Note: the PDK is modified. The flow below ran on ASAP7 with modified .lib files, in which the cells' delays, pin capacitances and power were randomly rescaled. The results are therefore not those of the original ASAP7. The other PDK files (.lef, .gds, wire RC) are unchanged.

[src/rtl/sisc_exec_core_if.sv]
// Bundle of the execution-slice signals shared by the register file, status register and memory.
// slave is the core's view; master is the surrounding datapath (or a testbench) driving it.
interface sisc_exec_core_if #(parameter int WIDTH = 32);
  logic [WIDTH-1:0] ir;
  logic [WIDTH-1:0] rsa;
  logic [WIDTH-1:0] rsb;
  logic [WIDTH-1:0] read_data;
  logic [3:0]       stat;
  logic             rf_we;
  logic [1:0]       alu_op;
  logic             wb_sel;
  logic [WIDTH-1:0] write_data;
  logic [WIDTH-1:0] alu_result;
  logic [3:0]       cc;
  logic             stat_en;
  logic             halted;

  modport slave (
    input  ir, rsa, rsb, read_data, stat,
    output rf_we, alu_op, wb_sel, write_data, alu_result, cc, stat_en, halted
  );

  modport master (
    output ir, rsa, rsb, read_data, stat,
    input  rf_we, alu_op, wb_sel, write_data, alu_result, cc, stat_en, halted
  );
endinterface

[src/rtl/sisc_exec_core.sv]
// SISC execution slice: sequencing FSM, 32-bit ALU with {C,N,V,Z} flags and write-back mux.
// Define ALU_MUL_EN to turn function code 1000 into an unsigned multiply.
module sisc_exec_core #(
  parameter int WIDTH = 32
) (
  input logic              clk,
  input logic              rst_f,
  sisc_exec_core_if.slave  bus
);

  typedef enum logic [2:0] {
    START0, START1, FETCH, DECODE, EXECUTE, MEM, WRITEBACK, HALT
  } state_t;

  state_t           state_reg;
  logic [WIDTH-1:0] alu_result_reg;
  logic             rf_we_reg;
  logic             wb_sel_reg;
  logic             halted_reg;

  logic [3:0]       opcode;
  logic [3:0]       mm;
  logic             is_alu_opc;
  logic             func_ok;
  logic             valid_op;
  logic [WIDTH-1:0] operand_b;
  logic [WIDTH-1:0] alu_res;
  logic             c_flag;
  logic             v_flag;
  logic [WIDTH:0]   sum_ext;
  logic [WIDTH:0]   diff_ext;

  assign opcode     = bus.ir[31:28];
  assign mm         = bus.ir[27:24];
  assign is_alu_opc = (opcode == 4'h1) || (opcode == 4'h2);
`ifdef ALU_MUL_EN
  assign func_ok    = (mm <= 4'h8);
`else
  assign func_ok    = ~mm[3];
`endif
  assign valid_op   = is_alu_opc && func_ok;
  assign operand_b  = (opcode == 4'h2) ? {{(WIDTH-16){bus.ir[15]}}, bus.ir[15:0]} : bus.rsb;

  assign sum_ext    = {1'b0, bus.rsa} + {1'b0, operand_b};
  assign diff_ext   = {1'b0, bus.rsa} - {1'b0, operand_b};

`ifdef ALU_MUL_EN
  logic [2*WIDTH-1:0] product;
  assign product = bus.rsa * operand_b;
`endif

  always_comb begin
    alu_res = '0;
    c_flag  = 1'b0;
    v_flag  = 1'b0;
    case (mm)
      4'h0: begin
        alu_res = sum_ext[WIDTH-1:0];
        c_flag  = sum_ext[WIDTH];
        v_flag  = (bus.rsa[WIDTH-1] == operand_b[WIDTH-1]) &&
                  (sum_ext[WIDTH-1] != bus.rsa[WIDTH-1]);
      end
      4'h1: begin
        alu_res = diff_ext[WIDTH-1:0];
        // The extra bit is the borrow, so carry is its complement (A >= B unsigned).
        c_flag  = ~diff_ext[WIDTH];
        v_flag  = (bus.rsa[WIDTH-1] != operand_b[WIDTH-1]) &&
                  (diff_ext[WIDTH-1] != bus.rsa[WIDTH-1]);
      end
      4'h2: alu_res = bus.rsa & operand_b;
      4'h3: alu_res = bus.rsa | operand_b;
      4'h4: alu_res = bus.rsa ^ operand_b;
      4'h5: alu_res = ~bus.rsa;
      4'h6: alu_res = bus.rsa << operand_b[4:0];
      4'h7: alu_res = bus.rsa >> operand_b[4:0];
`ifdef ALU_MUL_EN
      4'h8: begin
        alu_res = product[WIDTH-1:0];
        c_flag  = |product[2*WIDTH-1:WIDTH];
      end
`endif
      default: alu_res = '0;
    endcase
  end

  always_ff @(posedge clk or posedge rst_f) begin
    if (rst_f) begin
      state_reg      <= START0;
      alu_result_reg <= '0;
      rf_we_reg      <= 1'b0;
      wb_sel_reg     <= 1'b0;
      halted_reg     <= 1'b0;
    end else begin
      rf_we_reg  <= 1'b0;
      wb_sel_reg <= 1'b0;
      case (state_reg)
        START0:  state_reg <= START1;
        START1:  state_reg <= FETCH;
        FETCH:   state_reg <= DECODE;
        DECODE: begin
          if (opcode == 4'hF) begin
            state_reg  <= HALT;
            halted_reg <= 1'b1;
          end else begin
            state_reg  <= EXECUTE;
          end
        end
        EXECUTE: begin
          state_reg      <= MEM;
          alu_result_reg <= alu_res;
        end
        // Write-back strobes are registered here so they appear exactly in WRITEBACK.
        MEM: begin
          state_reg  <= WRITEBACK;
          rf_we_reg  <= valid_op;
          wb_sel_reg <= valid_op;
        end
        WRITEBACK: state_reg <= FETCH;
        HALT:      state_reg <= HALT;
        default:   state_reg <= START0;
      endcase
    end
  end

  // alu_op follows ir combinationally because ir is only guaranteed stable from DECODE on.
  always_comb begin
    bus.alu_op = 2'b00;
    if ((state_reg == DECODE) || (state_reg == EXECUTE) ||
        (state_reg == MEM) || (state_reg == WRITEBACK)) begin
      if (opcode == 4'h1)      bus.alu_op = 2'b01;
      else if (opcode == 4'h2) bus.alu_op = 2'b10;
    end
  end

  assign bus.cc         = {c_flag, alu_res[WIDTH-1], v_flag, (alu_res == '0)};
  assign bus.stat_en    = (state_reg == EXECUTE) && valid_op;
  assign bus.rf_we      = rf_we_reg;
  assign bus.wb_sel     = wb_sel_reg;
  assign bus.halted     = halted_reg;
  assign bus.alu_result = alu_result_reg;
  assign bus.write_data = wb_sel_reg ? alu_result_reg : bus.read_data;

endmodule

[src/flat_wrapper.sv]
// flat-port wrapper written by rule: the top's interface ports become plain ports
module sisc_exec_core_flat 
#(
  parameter int WIDTH = 32
)
  (clk, rst_f, bus_ir, bus_rsa, bus_rsb, bus_read_data, bus_stat, bus_rf_we, bus_alu_op, bus_wb_sel, bus_write_data, bus_alu_result, bus_cc, bus_stat_en, bus_halted);
  sisc_exec_core_if #(.WIDTH(WIDTH)) bus_i ();
  input logic clk;
  input logic rst_f;
  input wire logic [$bits(bus_i.ir)-1:0] bus_ir;
  input wire logic [$bits(bus_i.rsa)-1:0] bus_rsa;
  input wire logic [$bits(bus_i.rsb)-1:0] bus_rsb;
  input wire logic [$bits(bus_i.read_data)-1:0] bus_read_data;
  input wire logic [$bits(bus_i.stat)-1:0] bus_stat;
  output wire logic [$bits(bus_i.rf_we)-1:0] bus_rf_we;
  output wire logic [$bits(bus_i.alu_op)-1:0] bus_alu_op;
  output wire logic [$bits(bus_i.wb_sel)-1:0] bus_wb_sel;
  output wire logic [$bits(bus_i.write_data)-1:0] bus_write_data;
  output wire logic [$bits(bus_i.alu_result)-1:0] bus_alu_result;
  output wire logic [$bits(bus_i.cc)-1:0] bus_cc;
  output wire logic [$bits(bus_i.stat_en)-1:0] bus_stat_en;
  output wire logic [$bits(bus_i.halted)-1:0] bus_halted;
  assign bus_i.ir = bus_ir;
  assign bus_i.rsa = bus_rsa;
  assign bus_i.rsb = bus_rsb;
  assign bus_i.read_data = bus_read_data;
  assign bus_i.stat = bus_stat;
  assign bus_rf_we = bus_i.rf_we;
  assign bus_alu_op = bus_i.alu_op;
  assign bus_wb_sel = bus_i.wb_sel;
  assign bus_write_data = bus_i.write_data;
  assign bus_alu_result = bus_i.alu_result;
  assign bus_cc = bus_i.cc;
  assign bus_stat_en = bus_i.stat_en;
  assign bus_halted = bus_i.halted;
  sisc_exec_core #(.WIDTH(WIDTH)) u_core (.clk(clk), .rst_f(rst_f), .bus(bus_i));
endmodule
[config.mk]
export PLATFORM = asap7
export DESIGN_NAME = sisc_exec_core_flat
export DESIGN_NICKNAME = d
export VERILOG_FILES = /design/src/rtl/sisc_exec_core_if.sv /design/src/rtl/sisc_exec_core.sv /design/src/flat_wrapper.sv
export SDC_FILE = /design/constraint.sdc
export NUM_CORES = 1
export LEC_CHECK = 0
export BUFFER_PORTS_ARGS = -buffer_cell BUFx2_ASAP7_75t_R
export CORE_MARGIN = 2
export CORE_UTILIZATION = 60
export CORNER = TC
export CTS_CLUSTER_DIAMETER = 25
export DETAILED_ROUTE_END_ITERATION = 6
export HOLD_SLACK_MARGIN = 8.0
export PLACE_DENSITY_LB_ADDON = 0.15
export SLEW_MARGIN = 0
export SYNTH_ARGS = -nofsm -noshare
export SYNTH_HDL_FRONTEND = slang
export SYNTH_SLANG_ARGS = --single-unit
export TC_NLDM_LIB_FILES = /design/modified/asap7sc7p5t_AO_RVT_TT_nldm_211120.lib /design/modified/asap7sc7p5t_INVBUF_RVT_TT_nldm_220122.lib /design/modified/asap7sc7p5t_OA_RVT_TT_nldm_211120.lib /design/modified/asap7sc7p5t_SIMPLE_RVT_TT_nldm_211120.lib /design/modified/asap7sc7p5t_SEQ_RVT_TT_nldm_220123.lib
[constraint.sdc]
# times in ps, capacitances in fF
create_clock -name clk -period 1615 [get_ports clk]
set_input_delay 161.5 -clock clk [delete_from_list [all_inputs] [get_ports clk]]
set_output_delay 161.5 -clock clk [all_outputs]
set_load 3 [all_outputs]
[asap7_excerpts/config.mk]
# Excerpt of asap7/config.mk
# The design's config.mk overrides what is set with ?=.
export DONT_USE_CELLS          = *x1p*_ASAP7* *xp*_ASAP7*
export DONT_USE_CELLS          += SDF* ICG*
export IO_PLACER_H             ?= M4
export IO_PLACER_V             ?= M5
export PLACE_DENSITY ?= 0.60
export MIN_ROUTING_LAYER       ?= M2
export MIN_CLK_ROUTING_LAYER   ?= M4
export MAX_ROUTING_LAYER       ?= M7
[asap7_excerpts/tech.lef]
# Excerpt of asap7/lef/asap7_tech_1x_201209.lef
LAYER M2
  TYPE ROUTING ;
  DIRECTION HORIZONTAL ;
  WIDTH 0.018 ;
  PITCH 0.045 0.036 ;
END M2
LAYER M3
  TYPE ROUTING ;
  DIRECTION VERTICAL ;
  PITCH 0.036 ;
  WIDTH 0.018 ;
END M3
LAYER M4
  TYPE ROUTING ;
  DIRECTION HORIZONTAL ;
  PITCH 0.048 ;
  WIDTH 0.024 ;
END M4
LAYER M5
  TYPE ROUTING ;
  DIRECTION VERTICAL ;
  PITCH 0.048 ;
  WIDTH 0.024 ;
END M5
LAYER M6
  TYPE ROUTING ;
  DIRECTION HORIZONTAL ;
  PITCH 0.064 ;
  WIDTH 0.032 ;
END M6
LAYER M7
  TYPE ROUTING ;
  DIRECTION VERTICAL ;
  PITCH 0.064 ;
  WIDTH 0.032 ;
  TYPE ROUTING ;
  DIRECTION VERTICAL ;
END M7
# Excerpt of asap7/lef/asap7sc7p5t_28_R_1x_220121a.lef
SITE asap7sc7p5t
  CLASS CORE ;
  SIZE 0.054 BY 0.270 ;
END asap7sc7p5t
[asap7_excerpts/setRC.tcl]
# Excerpt of asap7/setRC.tcl
# kohm/um and fF/um, for estimates until the routed wires are extracted.
set_layer_rc -layer M2 -resistance 4.62311E-02 -capacitance 1.84542E-01
set_layer_rc -layer M3 -resistance 3.63251E-02 -capacitance 1.53955E-01
set_layer_rc -layer M4 -resistance 2.03083E-02 -capacitance 1.89434E-01
set_layer_rc -layer M5 -resistance 1.93005E-02 -capacitance 1.71593E-01
set_layer_rc -layer M6 -resistance 1.18619E-02 -capacitance 1.76146E-01
set_layer_rc -layer M7 -resistance 1.25311E-02 -capacitance 1.47030E-01
set_wire_rc -signal -resistance 3.23151E-02 -capacitance 1.73323E-01
set_wire_rc -clock -resistance 5.13971E-02 -capacitance 1.44549E-01
[asap7_excerpts/modified/cells.lib]
/* Modified .lib (not the original ASAP7 values) */
/* An excerpt, not the whole library; the values are the modified ones that the flow read. It holds,
   for a selection of cell families, the type with the most total area after synthesis (run 1). It
   also covers part of the worst setup path after synthesis (run 1). Some of that path's arcs have
   their delay table, with only the index points near the path's slews and loads. Where several
   tables fit an arc's edges, the slowest sets its delay; tables that set no delay on this path are
   left out. The other tables are samples, cut to their first index points. All files have the units
   and conditions of the first. Other cells, attributes and tables are omitted. */
/* /design/modified/asap7sc7p5t_AO_RVT_TT_nldm_211120.lib (modified) */
library (asap7sc7p5t_AO_RVT_TT_nldm_211120) {
  delay_model : table_lookup;
  capacitive_load_unit (1,ff);
  leakage_power_unit : "1pW";
  time_unit : "1ps";
  voltage_unit : "1V";
  input_threshold_pct_fall : 50;
  input_threshold_pct_rise : 50;
  nom_voltage : 0.7;
  output_threshold_pct_fall : 50;
  output_threshold_pct_rise : 50;
  slew_lower_threshold_pct_fall : 10;
  slew_lower_threshold_pct_rise : 10;
  slew_upper_threshold_pct_fall : 90;
  slew_upper_threshold_pct_rise : 90;
  lu_table_template (delay_template_7x7_x1) {
    variable_1 : input_net_transition;
    variable_2 : total_output_net_capacitance;
  }
  power_lut_template (power_template_7x7_x1) {
    variable_1 : input_transition_time;
    variable_2 : total_output_net_capacitance;
  }
  cell (AO21x1_ASAP7_75t_R) {
    area : 0.08748;
    leakage_power () {
      value : 118.906;
    }
    pin (Y) {
      direction : output;
      function : "(A1 * A2) + (B)";
      max_capacitance : 46.08;
      internal_power () {
        related_pin : "B";
        when : "(!A1 * !A2)";
        rise_power (power_template_7x7_x1) {
          index_1 ("5, 10, 20");
          index_2 ("0.72, 1.44, 2.88");
          values ( \
            "0.147565, 0.153484, 0.15833", \
            "0.141492, 0.147076, 0.1521", \
            "0.135541, 0.140247, 0.146587" \
          );
        }
      }
    }
    pin (A1) {
      direction : input;
      capacitance : 0.628308;
    }
    pin (A2) {
      direction : input;
      capacitance : 0.644123;
    }
    pin (B) {
      direction : input;
      capacitance : 0.644933;
    }
  }
  cell (AO31x2_ASAP7_75t_R) {
    area : 0.23328;
    pin (Y) {
      direction : output;
      function : "(A1 * A2 * A3) + (B)";
      max_capacitance : 92.16;
      timing () {
        related_pin : "A2";
        timing_sense : positive_unate;
        timing_type : combinational;
        cell_rise (delay_template_7x7_x1) {
          index_1 ("10, 20, 40");
          index_2 ("2.88, 5.76, 11.52");
          values ( \
            "33.1214, 41.2622, 56.3679", \
            "36.0984, 44.251, 59.3412", \
            "41.2915, 49.5473, 64.7112" \
          );
        }
      }
    }
    pin (A1) {
      direction : input;
      capacitance : 1.25154;
    }
    pin (A2) {
      direction : input;
      capacitance : 1.16496;
    }
    pin (A3) {
      direction : input;
      capacitance : 1.15333;
    }
    pin (B) {
      direction : input;
      capacitance : 1.03031;
    }
  }
}
/* /design/modified/asap7sc7p5t_INVBUF_RVT_TT_nldm_220122.lib (modified) */
library (asap7sc7p5t_INVBUF_RVT_TT_nldm_211120) {
  lu_table_template (delay_template_7x7_x1) {
    variable_1 : input_net_transition;
    variable_2 : total_output_net_capacitance;
  }
  cell (BUFx2_ASAP7_75t_R) {
    area : 0.0729;
    leakage_power () {
      value : 152.797;
    }
    pin (Y) {
      direction : output;
      function : "A";
      max_capacitance : 92.16;
    }
    pin (A) {
      direction : input;
      capacitance : 0.662506;
    }
  }
  cell (BUFx6f_ASAP7_75t_R) {
    area : 0.1458;
    pin (Y) {
      direction : output;
      function : "A";
      max_capacitance : 184.32;
      timing () {
        related_pin : "A";
        timing_sense : positive_unate;
        timing_type : combinational;
        cell_fall (delay_template_7x7_x1) {
          index_1 ("5, 10");
          index_2 ("5.76, 11.52, 23.04");
          values ( \
            "26.9754, 32.5775, 42.5772", \
            "29.7049, 35.3184, 45.3334" \
          );
        }
      }
    }
    pin (A) {
      direction : input;
      capacitance : 1.49156;
    }
  }
  cell (INVx1_ASAP7_75t_R) {
    area : 0.04374;
    leakage_power () {
      value : 61.9021;
    }
    pin (Y) {
      direction : output;
      function : "!A";
      max_capacitance : 46.08;
    }
    pin (A) {
      direction : input;
      capacitance : 0.849301;
    }
  }
  cell (INVx3_ASAP7_75t_R) {
    area : 0.0729;
    pin (Y) {
      direction : output;
      function : "!A";
      max_capacitance : 92.16;
      timing () {
        related_pin : "A";
        timing_sense : negative_unate;
        timing_type : combinational;
        cell_rise (delay_template_7x7_x1) {
          index_1 ("20, 40, 80");
          index_2 ("1.44, 2.88");
          values ( \
            "9.55151, 12.3609", \
            "12.7117, 16.7408", \
            "17.0662, 22.6349" \
          );
        }
      }
    }
    pin (A) {
      direction : input;
      capacitance : 2.4206;
    }
  }
}
/* /design/modified/asap7sc7p5t_OA_RVT_TT_nldm_211120.lib (modified) */
library (asap7sc7p5t_OA_RVT_TT_nldm_211120) {
  lu_table_template (delay_template_7x7_x1) {
    variable_1 : input_net_transition;
    variable_2 : total_output_net_capacitance;
  }
  cell (OA21x2_ASAP7_75t_R) {
    area : 0.10206;
    leakage_power () {
      value : 213.386;
    }
    pin (Y) {
      direction : output;
      function : "(A1 * B) + (A2 * B)";
      max_capacitance : 92.16;
    }
    pin (A1) {
      direction : input;
      capacitance : 0.687808;
    }
    pin (A2) {
      direction : input;
      capacitance : 0.725265;
    }
    pin (B) {
      direction : input;
      capacitance : 0.710091;
    }
  }
  cell (OA31x2_ASAP7_75t_R) {
    area : 0.2187;
    pin (Y) {
      direction : output;
      function : "(A1 * B1) + (A2 * B1) + (A3 * B1)";
      max_capacitance : 92.16;
      timing () {
        related_pin : "A3";
        timing_sense : positive_unate;
        timing_type : combinational;
        cell_rise (delay_template_7x7_x1) {
          index_1 ("40, 80, 160");
          index_2 ("1.44, 2.88, 5.76");
          values ( \
            "52.3933, 58.2325, 68.0961", \
            "64.6787, 70.7373, 80.7999", \
            "82.45, 88.9409, 99.3533" \
          );
        }
      }
    }
    pin (A1) {
      direction : input;
      capacitance : 1.09338;
    }
    pin (A2) {
      direction : input;
      capacitance : 1.09903;
    }
    pin (A3) {
      direction : input;
      capacitance : 1.31891;
    }
    pin (B1) {
      direction : input;
      capacitance : 0.622232;
    }
  }
}
/* /design/modified/asap7sc7p5t_SIMPLE_RVT_TT_nldm_211120.lib (modified) */
library (asap7sc7p5t_SIMPLE_RVT_TT_nldm_211120) {
  lu_table_template (delay_template_7x7_x1) {
    variable_1 : input_net_transition;
    variable_2 : total_output_net_capacitance;
  }
  power_lut_template (power_template_7x7_x1) {
    variable_1 : input_transition_time;
    variable_2 : total_output_net_capacitance;
  }
  cell (AND2x2_ASAP7_75t_R) {
    area : 0.08748;
    leakage_power () {
      value : 169.258;
    }
    pin (Y) {
      direction : output;
      function : "(A * B)";
      max_capacitance : 92.16;
      internal_power () {
        related_pin : "B";
        rise_power (power_template_7x7_x1) {
          index_1 ("5, 10, 20");
          index_2 ("1.44, 2.88");
          values ( \
            "0.280155, 0.292838", \
            "0.274744, 0.287288", \
            "0.264997, 0.272277" \
          );
        }
      }
    }
    pin (A) {
      direction : input;
      capacitance : 0.613824;
    }
    pin (B) {
      direction : input;
      capacitance : 0.668429;
    }
  }
  cell (AND2x4_ASAP7_75t_R) {
    area : 0.1458;
    pin (Y) {
      direction : output;
      function : "(A * B)";
      max_capacitance : 184.32;
      timing () {
        related_pin : "B";
        timing_sense : positive_unate;
        timing_type : combinational;
        cell_rise (delay_template_7x7_x1) {
          index_1 ("40, 80, 160");
          index_2 ("2.88, 5.76, 11.52");
          values ( \
            "42.4089, 47.8997, 57.4713", \
            "52.1625, 57.7075, 67.152", \
            "64.8537, 70.7005, 80.3574" \
          );
        }
      }
    }
    pin (A) {
      direction : input;
      capacitance : 1.29898;
    }
    pin (B) {
      direction : input;
      capacitance : 1.25275;
    }
  }
  cell (FAx1_ASAP7_75t_R) {
    area : 0.20412;
    pin (CON) {
      direction : output;
      function : "(!A * !B) + (!A * !CI) + (!B * !CI)";
      max_capacitance : 46.08;
      timing () {
        related_pin : "CI";
        timing_sense : negative_unate;
        timing_type : combinational;
        when : "(A * !B)";
        cell_fall (delay_template_7x7_x1) {
          index_1 ("20, 40, 80, 160");
          index_2 ("2.88, 5.76");
          values ( \
            "34.2253, 52.1006", \
            "41.2169, 59.3079", \
            "54.0579, 74.0683", \
            "70.8327, 97.9723" \
          );
        }
      }
    }
    pin (SN) {
      direction : output;
      function : "(A * B * !CI) + (A * !B * CI) + (!A * B * CI) + (!A * !B * !CI)";
      max_capacitance : 46.08;
    }
    pin (A) {
      direction : input;
      capacitance : 2.17408;
    }
    pin (B) {
      direction : input;
      capacitance : 2.37608;
    }
    pin (CI) {
      direction : input;
      capacitance : 1.77841;
    }
  }
  cell (MAJx2_ASAP7_75t_R) {
    area : 0.13122;
    leakage_power () {
      value : 163.212;
    }
    pin (Y) {
      direction : output;
      function : "(A * B) + (A * C) + (B * C)";
      max_capacitance : 92.16;
    }
    pin (A) {
      direction : input;
      capacitance : 0.711165;
    }
    pin (B) {
      direction : input;
      capacitance : 1.34197;
    }
    pin (C) {
      direction : input;
      capacitance : 1.14122;
    }
  }
  cell (NAND2x1_ASAP7_75t_R) {
    area : 0.08748;
    leakage_power () {
      value : 116.781;
    }
    pin (Y) {
      direction : output;
      function : "(!A) + (!B)";
      max_capacitance : 46.08;
      timing () {
        related_pin : "A";
        timing_sense : negative_unate;
        timing_type : combinational;
        cell_rise (delay_template_7x7_x1) {
          index_1 ("5, 10");
          index_2 ("0.72, 1.44");
          values ( \
            "11.1035, 14.2752", \
            "12.939, 16.2148" \
          );
        }
      }
    }
    pin (A) {
      direction : input;
      capacitance : 1.28724;
    }
    pin (B) {
      direction : input;
      capacitance : 1.28743;
    }
  }
  cell (NOR2x1_ASAP7_75t_R) {
    area : 0.08748;
    leakage_power () {
      value : 121.453;
    }
    pin (Y) {
      direction : output;
      function : "(!A * !B)";
      max_capacitance : 46.08;
      timing () {
        related_pin : "A";
        timing_sense : negative_unate;
        timing_type : combinational;
        cell_rise (delay_template_7x7_x1) {
          index_1 ("5, 10, 20");
          index_2 ("0.72, 1.44, 2.88");
          values ( \
            "11.0154, 14.3454, 20.9054", \
            "12.8, 16.1562, 22.7504", \
            "15.6334, 19.3681, 25.9976" \
          );
        }
      }
    }
    pin (A) {
      direction : input;
      capacitance : 1.3218;
    }
    pin (B) {
      direction : input;
      capacitance : 1.34268;
    }
  }
  cell (OR3x1_ASAP7_75t_R) {
    area : 0.08748;
    leakage_power () {
      value : 81.0049;
    }
    pin (Y) {
      direction : output;
      function : "(A) + (B) + (C)";
      max_capacitance : 46.08;
      timing () {
        related_pin : "A";
        timing_sense : positive_unate;
        timing_type : combinational;
        cell_rise (delay_template_7x7_x1) {
          index_1 ("5, 10");
          index_2 ("0.72, 1.44, 2.88");
          values ( \
            "12.3734, 15.2195, 20.6281", \
            "13.9318, 16.7725, 22.1896" \
          );
        }
      }
    }
    pin (A) {
      direction : input;
      capacitance : 0.804452;
    }
    pin (B) {
      direction : input;
      capacitance : 0.752164;
    }
    pin (C) {
      direction : input;
      capacitance : 0.752553;
    }
  }
  cell (TIEHIx1_ASAP7_75t_R) {
    area : 0.04374;
    leakage_power () {
      value : 0.964516;
    }
    pin (H) {
      direction : output;
      function : "1";
    }
  }
  cell (XNOR2x2_ASAP7_75t_R) {
    area : 0.16038;
    leakage_power () {
      value : 203.422;
    }
    pin (Y) {
      direction : output;
      function : "(A * B) + (!A * !B)";
      max_capacitance : 92.16;
      timing () {
        related_pin : "B";
        timing_sense : negative_unate;
        timing_type : combinational;
        when : "!A";
        cell_fall (delay_template_7x7_x1) {
          index_1 ("40, 80");
          index_2 ("1.44, 2.88, 5.76");
          values ( \
            "40.4753, 43.9697, 49.6663", \
            "45.8795, 49.3486, 55.0277" \
          );
        }
      }
    }
    pin (A) {
      direction : input;
      capacitance : 1.245;
    }
    pin (B) {
      direction : input;
      capacitance : 1.20365;
    }
  }
}
/* /design/modified/asap7sc7p5t_SEQ_RVT_TT_nldm_220123.lib (modified) */
library (asap7sc7p5t_SEQ_RVT_TT_nldm_220123) {
  lu_table_template (delay_template_7x7) {
    variable_1 : input_net_transition;
    variable_2 : total_output_net_capacitance;
  }
  power_lut_template (passive_power_template_7x1) {
    variable_1 : input_transition_time;
  }
  cell (DFFASRHQNx1_ASAP7_75t_R) {
    area : 0.37908;
    leakage_power () {
      value : 302.983;
    }
    pin (QN) {
      direction : output;
      function : "IQN";
      max_capacitance : 46.08;
      timing () {
        related_pin : "CLK";
        timing_sense : non_unate;
        timing_type : rising_edge;
        cell_rise (delay_template_7x7) {
          index_1 ("5, 10, 20");
          index_2 ("0.72, 1.44");
          values ( \
            "45.6445, 50.2606", \
            "47.1795, 51.7941", \
            "50.1658, 54.7958" \
          );
        }
      }
    }
    pin (CLK) {
      direction : input;
      capacitance : 0.472157;
      internal_power () {
        when : "(!D * !RESETN * !SETN * !QN)";
        rise_power (passive_power_template_7x1) {
          index_1 ("5, 10");
          values ( \
            "0.499316, 0.493882" \
          );
        }
      }
    }
    pin (D) {
      direction : input;
      capacitance : 0.572913;
    }
    pin (RESETN) {
      direction : input;
      capacitance : 0.754586;
    }
    pin (SETN) {
      direction : input;
      capacitance : 1.10104;
    }
    ff (IQN,IQNN) {
      clear : "!SETN";
      clocked_on : "CLK";
      next_state : "!D";
      preset : "!RESETN";
    }
  }
}
The following results are with the modified .lib, not the original.
; Cells and area after synthesis (run 1), for the excerpt's cell types
[synth_cell_usage]
columns = cell_type, count, total_area_um2
row1 = AO21x1, 199, 17.409
row2 = DFFASRHQNx1, 37, 14.026
row3 = AND2x2, 148, 12.947
row4 = OA21x2, 117, 11.941
row5 = NAND2x1, 123, 10.760
row6 = OR3x1, 114, 9.973
row7 = BUFx2, 135, 9.842
row8 = XNOR2x2, 60, 9.623
row9 = MAJx2, 70, 9.185
row10 = OA31x2, 39, 8.529
row11 = NOR2x1, 66, 5.774
row12 = AO31x2, 24, 5.599
row13 = INVx1, 119, 5.205
row14 = BUFx6f, 11, 1.604
row15 = FAx1, 3, 0.612
row16 = AND2x4, 2, 0.292
row17 = INVx3, 1, 0.073
row18 = TIEHIx1, 1, 0.044
row19 = other types (36), 675, 80.846
row20 = all cells, 1944, 214.282

; Cell delays on the worst setup path before layout (run 1)
; OpenSTA, ideal clock, no wires.
[synth_path_start]
path_type = in2out
input_arrival_ps = 161.5
[synth_path_arcs]
columns = cell_type, pins, edges, input_transition_ps, fanout, load_cap_fF, arc_delay_ps
row1 = BUFx6f, A -> Y, fall -> fall, 0.0, 8, 9.02, 27.4
row2 = INVx3, A -> Y, fall -> rise, 22.2, 2, 2.27, 11.6
row3 = BUFx6f, A -> Y, rise -> rise, 12.7, 10, 8.27, 32.1
row4 = AO31x2, A2 -> Y, rise -> rise, 24.5, 10, 7.98, 51.3
row5 = AND2x4, B -> Y, rise -> rise, 51.8, 6, 5.01, 49.4
row6 = BUFx2, A -> Y, rise -> rise, 25.8, 10, 7.14, 53.5
row7 = BUFx2, A -> Y, rise -> rise, 52.2, 10, 7.15, 62.9
row8 = BUFx2, A -> Y, rise -> rise, 53.1, 10, 8.39, 66.8
row9 = FAx1, CI -> CON, rise -> fall, 61.0, 4, 3.29, 50.6
row10 = AND5x1, D -> Y, fall -> fall, 65.8, 1, 1.00, 63.5
row11 = AOI211x1, B -> Y, fall -> rise, 17.4, 1, 1.32, 25.1
row12 = OA31x2, A3 -> Y, rise -> rise, 46.4, 3, 2.78, 59.8
row13 = AO21x1, A1 -> Y, rise -> rise, 28.8, 2, 1.87, 34.0
row14 = AO21x1, A1 -> Y, rise -> rise, 26.8, 5, 4.11, 45.3
row15 = XNOR2x2, B -> Y, rise -> fall, 50.9, 1, 0.94, 40.7
row16 = AOI221x1, A2 -> Y, fall -> rise, 10.2, 2, 1.88, 29.0
row17 = AND5x1, D -> Y, rise -> rise, 51.4, 1, 0.64, 69.9
row18 = AND5x1, E -> Y, rise -> rise, 24.7, 1, 0.59, 64.0
row19 = AND5x1, C -> Y, rise -> rise, 24.3, 1, 0.72, 63.4
row20 = AND4x1, D -> Y, rise -> rise, 25.9, 1, 0.59, 48.1
row21 = AND5x1, D -> Y, rise -> rise, 21.5, 1, 3.00, 78.0
[synth_capture]
arrival_time_ps = 1188.0
required_time_ps = 1453.5
slack_ps = 265.5

The following results are with the modified .lib, not the original.
==> results of run 1 <==
## per-layer routing
metal  up-vias  track usage  share of wire
M7           -      0.00128        0.00083
M6           2            0        0.00041
M5          12       0.0596          0.065
M4         299       0.0591           0.16
M3        2247        0.312           0.47
M2       11200        0.321           0.30
M1        7454            -              -
## Yosys cell counts (5+ instances only)
cell type / number / share of area
AND2x2: 148 / 0.060
AND3x1: 109 / 0.044
AND4x1: 50 / 0.024
AND5x1: 28 / 0.015
AO211x2: 5 / 0.0054
AO21x1: 199 / 0.081
AO221x1: 45 / 0.031
AO222x2: 11 / 0.0090
AO22x1: 6 / 0.0037
AO31x2: 24 / 0.026
AO32x1: 26 / 0.014
AOI211x1: 27 / 0.022
AOI21x1: 43 / 0.023
AOI221x1: 19 / 0.018
AOI22x1: 7 / 0.0048
BUFx2: 135 / 0.046
BUFx3: 33 / 0.013
BUFx6f: 11 / 0.0075
DFFASRHQNx1: 37 / 0.065
INVx1: 119 / 0.024
MAJx2: 70 / 0.043
NAND2x1: 123 / 0.050
NAND3x1: 6 / 0.0045
NOR2x1: 66 / 0.027
NOR3x1: 7 / 0.0052
OA211x2: 64 / 0.035
OA21x2: 117 / 0.056
OA31x2: 39 / 0.040
OA33x2: 24 / 0.016
OAI21x1: 31 / 0.017
OR2x2: 43 / 0.018
OR3x1: 114 / 0.047
OR4x1: 39 / 0.019
OR5x1: 14 / 0.0076
XNOR2x2: 60 / 0.045
XOR2x2: 11 / 0.0082
## worst max-delay path by stage
stage | to | slack (ps)
global placement | bus_cc[0] | 180
global route | bus_cc[0] | 138
detailed placement | bus_cc[0] | 172
finish | bus_cc[0] | 163
CTS | bus_cc[0] | 172
floorplan | bus_cc[0] | 265
## worst reg2reg max path: stages (launching register included)
cell         delay, ps
DFFASRHQNx1         98
INVx1               32
AND3x1             110
BUFx3              147
AND3x1              95
AOI21x1             16
## cells by family after synthesis
kind of cell	count (synthesis)	share of synthesized area
other	1	0.000204
buffers and inverters	303	0.0938
flip-flops	37	0.0655
adder cells (fa/ha/maj)	73	0.0457
AND/OR/NAND/NOR	753	0.325
AO/OA/AOI/OAI	706	0.416
XOR/XNOR	71	0.0531
## area by class of cell
type                       count  share of cell area
clock buffer                   7             0.00438
clock inverter                 1            0.000196
inverter                     122              0.0242
multi-input combinational   1603               0.808
sequential                    37              0.0629
tap                          138              0.0181
tie                           37             0.00726
timing repair buffer         218              0.0748
## where the power goes
part | total (mW) | internal (mW) | leakage [nW] | switching, mW
Combinational | 0.328 | 0.174 | 172 | 0.154
Sequential | 0.100 | 0.0899 | 7.01 | 0.0103
Clock | 0.0322 | 0.0225 | 1.50 | 0.00971
Total | 0.461 | 0.287 | 181 | 0.174
## stage by stage
| stage | std cells | hold WS [ps] | util |
|---|---|---|---|
| finish | 2163 | 57.9 | 0.635 |
| global route | 2163 | 60.0 | 0.635 |
| CTS | 2163 | 58.2 | 0.635 |
| detailed placement | 2155 | 59.4 | 0.632 |
| global placement | 2155 | 59.0 | 0.632 |
| floorplan | 1980 | 56.8 | - |
==> impl_metrics.yaml, run 1 <==
status:
  status: "finished, final reports clean"
setup_path:
  cpMostUsedCell: "AND5x1"
  r2r_end: "u_core.bus.alu_result[24]"
  slowest_delay_ps: 83
  path_class: "input port to primary output"
  path_delay_family: "simple AND/OR/NAND/NOR gates"
  worstPathCellList: "BUFx2 > NOR2x2 > AO31x2 > AND2x4 > INVx2 > FAx1 > INVx1 > OA31x2 > OA33x2 > AO32x1 > OAI21x1 > OR2x2 > AO21x1 > AND4x1 > AND5x1 > AND5x1 > AND4x1 > AND5x1 > BUFx2"
  cp.required_ps: 1454
  r2r_start: "u_core.state_reg[2]"
  crit_path_end_kind: "primary output"
  path_max_fanout: 27
  worst-path-buf-inv: 4
  crit_path_start: "bus_ir[31]"
  cp.depth: 19
  cp_slowest_cell: "AND2x4"
  ff2ff_setup_slack_ps: 1110
  reg2reg_depth: 5
  critPathLaunchType: "input port"
  crit_arrival_ps: 1291
hold_path:
  hp-class: "flop to flop"
  min_path_cells: 1
  hold_end: "u_core.bus.alu_result[0]"
  hp-start: "u_core.bus.alu_result[0]"
logic_synthesis:
  ys_seq_area_frac: 0.0655
  ys_types: 54
  syn_inst: 1944
  syn_area_um2: 214
  yosys_warnings: 1
  ys.flop_type: "DFFASRHQNx1"
  ys_seq_elements: 37
  postSynthAreaPerCell_um2: 0.110
  async_flop_share: 1.00
timing:
  rsz0062_at_grt: "no"
  fin_tns_setup_ps: 0
  fin_crit_sh: 0.899
  hold_violations: 0
  timing.fmax_mhz: 689
  setup_slack_ps: 163
  slew_violations: 0
  finalSetupViolCount: 0
  max_slew_margin: 0.118
  tightestPinTransition_ps: 282
  clock_skew_ps: 5.09
  finalCriticalPeriod_ps: 1452
cts:
  postCtsSetupBuffers: 0
  cts_buffers: 5
  clock_latency_ps: 89
  h-tree-depth: 2
  holdBufCountCts: 0
  clk_pin_slew_ps: 35
  cts_buffer_depth: 2
  clock_sinks: 37
  ctsResizeCount: 0
  cts_tree: "done"
  clock_tree.root_cell: "BUFx4"
cells_and_area:
  layout_commonest_cell: "AO21x1"
  final_cell_mix: "AO21x1 (199), BUFx2 (193), AND2x2 (148)"
  fillers: 2074
  finalNetCount: 2161
  syn2layout_area_growth_pct: 4.00
  largest_register_ffs: 32
  diodes: 0
  drive_above_1_share: 0.427
  ff_latch_area_um2: 14.0
  multi_input_area_um2: 180
  finalInstanceArea_um2: 223
placement:
  io_buffers: 195
  gp_congestion: 0.712
  pre_cts_ws_ps: 172
  dpl_cell_area_um2: 222
  dpl.hpwl_um: 5880
routing:
  vias: 21200
  initialDrtViolationCount: 670
  drc: 0
  wl_um: 7260
  viasPerCell: 9.80
  wl_per_cell_um: 3.36
  wl_m2_um: 2180
  dr.pass1.iters: 4
  wl_m4_um: 1200
  dr_wl_m3_um: 3400
  drtAntennaViolNets: 0
power_and_ir_drop:
  cellPowerDensity_nw_per_um2: 2070
  vdd_drop_max_mv: 0.876
  p_leak_nw: 181
  p_total_mw: 0.461
floorplanning:
  core-area_um2: 351
  rows: 69
  ios: 208
  die_h_um: 22.9
  die_w_um: 22.9
  start_util: 0.610
  die_area_um2: 524
global_routing:
  grt_max_degree: 59
  first_global_vias: 17700
  grt_pass1_wl_um: 10400
  grt.total_usage: 0.155
  overflow: 0
job:
  maxCapViolCount: 0
No activity file was read; power rests on OpenSTA's default activity.
==> run 2: changes to the inputs <==
--- a/config.mk
+++ b/config.mk
@@ -7,7 +7,7 @@
 export LEC_CHECK = 0
 export BUFFER_PORTS_ARGS = -buffer_cell BUFx2_ASAP7_75t_R
 export CORE_MARGIN = 2
-export CORE_UTILIZATION = 60
+export CORE_UTILIZATION = 61
 export CORNER = TC
 export CTS_CLUSTER_DIAMETER = 25
 export DETAILED_ROUTE_END_ITERATION = 6
The following results are with the modified .lib, not the original.
==> run 2 against run 1 <==
Effect of this change: sequential power hardly changed; die area is 1.4% lower; utilization is 1.4 points higher; clock-buffer cell count stayed put; maximum frequency is 0.92% lower.
==> impl_metrics.yaml, run 2 (synthesis results as in run 1) <==
global_routing:
  overflow: 0
  grt.total_usage: 0.159
  grt_pass1_wl_um: 10400
  first_global_vias: 17800
  grt_max_degree: 59
timing:
  fin_tns_setup_ps: 0
  holdWs_ps: 59.4
  timing.fmax_mhz: 682
  clock_skew_ps: 5.95
  fin_crit_sh: 0.908
  max_slew_margin: 0.141
  slew_violations: 0
  setup_slack_ps: 149
  finalCriticalPeriod_ps: 1466
  rsz0062_at_grt: "no"
  hold_violations: 0
  tightestPinTransition_ps: 275
  finalSetupViolCount: 0
power_and_ir_drop:
  p_switching_mw: 0.174
  p_leak_nw: 180
  p_clk_frac: 0.070
  p_int_mw: 0.287
  vdd_drop_max_mv: 0.923
  p_sw_frac: 0.378
  p_comb_frac: 0.713
  seqPwrFrac: 0.217
  cellPowerDensity_nw_per_um2: 2070
cts:
  cts_tree: "done"
  clock_sinks: 37
  postCtsSetupBuffers: 0
  cts_buffer_depth: 2
  cts_buffers: 5
  clock_tree.root_cell: "BUFx4"
  clk_pin_slew_ps: 34
  h-tree-depth: 2
  ctsResizeCount: 0
  holdBufCountCts: 0
  clock_latency_ps: 89
routing:
  wl_per_cell_um: 3.35
  drc: 0
  viasPerCell: 9.87
  wl_um: 7240
  dr.pass1.iters: 5
  vias: 21300
  drtAntennaViolNets: 0
  initialDrtViolationCount: 779
cells_and_area:
  syn2layout_area_growth_pct: 3.92
  multi_input_area_um2: 180
  diodes: 0
  drive_above_1_share: 0.427
  instances_no_fill: 2161
  largest_register_ffs: 32
  finalNetCount: 2161
  layout_commonest_cell: "AO21x1"
  ff_latch_area_um2: 14.0
  fin_util: 0.649
  final_cell_mix: "AO21x1 (199), BUFx2 (193), AND2x2 (148)"
  fillers: 2012
setup_path:
  r2r_end: "u_core.bus.alu_result[24]"
  crit_arrival_ps: 1304
  r2r_start: "u_core.state_reg[2]"
  path_max_fanout: 32
  path_delay_family: "simple AND/OR/NAND/NOR gates"
  worst-path-buf-inv: 5
  cp.required_ps: 1454
  path_class: "input port to primary output"
  worstPathCellList: "BUFx3 > INVx3 > AO31x2 > AND2x4 > INVx2 > FAx1 > INVx1 > OA31x2 > OA33x2 > AO32x1 > OAI21x1 > OR2x2 > AO21x1 > AND4x1 > AND5x1 > AND5x1 > AND4x1 > AND5x1 > BUFx2"
  cp_slowest_cell: "AND2x4"
  ff2ff_setup_slack_ps: 1084
  slowest_delay_ps: 88
  crit_path_end_kind: "primary output"
  cpMostUsedCell: "AND5x1"
  critPathLaunchType: "input port"
  reg2reg_depth: 5
floorplanning:
  ios: 208
  die_area_um2: 517
  core-area_um2: 343
  die_w_um: 22.7
  rows: 68
  start_util: 0.625
  die_h_um: 22.7
hold_path:
  hp-start: "u_core.bus.alu_result[24]"
  hold_end: "u_core.bus.alu_result[24]"
  hp-class: "flop to flop"
  min_path_cells: 1
job:
  maxCapViolCount: 0
placement:
  pre_cts_ws_ps: 176
  gp_congestion: 0.704
  dpl.hpwl_um: 5860
  place_inst: 2153
  io_buffers: 195
status:
  status: "finished, final reports clean"
## run 2: metal layers
metal | routed length [um] | vias to the layer above | part of all wire | GRT usage
M7 | 10 | - | 0.0014 | 0.000987
M1 | - | 7455 | - | -
M4 | 1160 | 339 | 0.16 | 0.0544
M3 | 3410 | 2194 | 0.47 | 0.325
M5 | 447 | 23 | 0.062 | 0.0567
M6 | 13 | 6 | 0.0018 | 0.000239
M2 | 2210 | 11300 | 0.30 | 0.334
## run 2: layout make-up
cell class	count	share of cell area
clock inverters	1	0.000196
repair buffers	218	0.0743
inverters	122	0.0242
clock buffers	7	0.00439
tie cells	37	0.00727
flip-flops and latches	37	0.0630
multi-input cells	1603	0.809
well taps	136	0.0178
## run 2: through the flow
stage	total power, mW	cell area, um2
2_1_floorplan	0.372	216
3_3_place_gp	0.425	222
3_5_place_dp	0.427	222
4_1_cts	0.458	223
5_1_grt	0.470	223
6_report	0.461	223
## run 2: how the worst max path moves through the flow
| stage | from | to | slack (ps) | cells past startpoint |
|---|---|---|---|---|
| 6_report | bus_ir[28] | bus_cc[0] | 149 | 19 |
| 5_1_grt | bus_ir[29] | bus_cc[0] | 133 | 19 |
| 4_1_cts | bus_ir[29] | bus_cc[0] | 173 | 19 |
| 3_5_place_dp | bus_ir[29] | bus_cc[0] | 176 | 19 |
| 3_3_place_gp | bus_ir[29] | bus_cc[0] | 178 | 19 |
| 2_1_floorplan | bus_ir[28] | bus_cc[0] | 265 | 21 |
## run 2: power by group through the flow
| stage | clock [mW] | combinational (mW) | sequential, mW |
|---|---|---|---|
| finish | 0.0322 | 0.329 | 0.100 |
| global route | 0.0330 | 0.336 | 0.101 |
| CTS | 0.0323 | 0.326 | 0.100 |
| detailed placement | 0 | 0.325 | 0.102 |
| global placement | 0 | 0.323 | 0.102 |
| floorplan | 0 | 0.273 | 0.0990 |
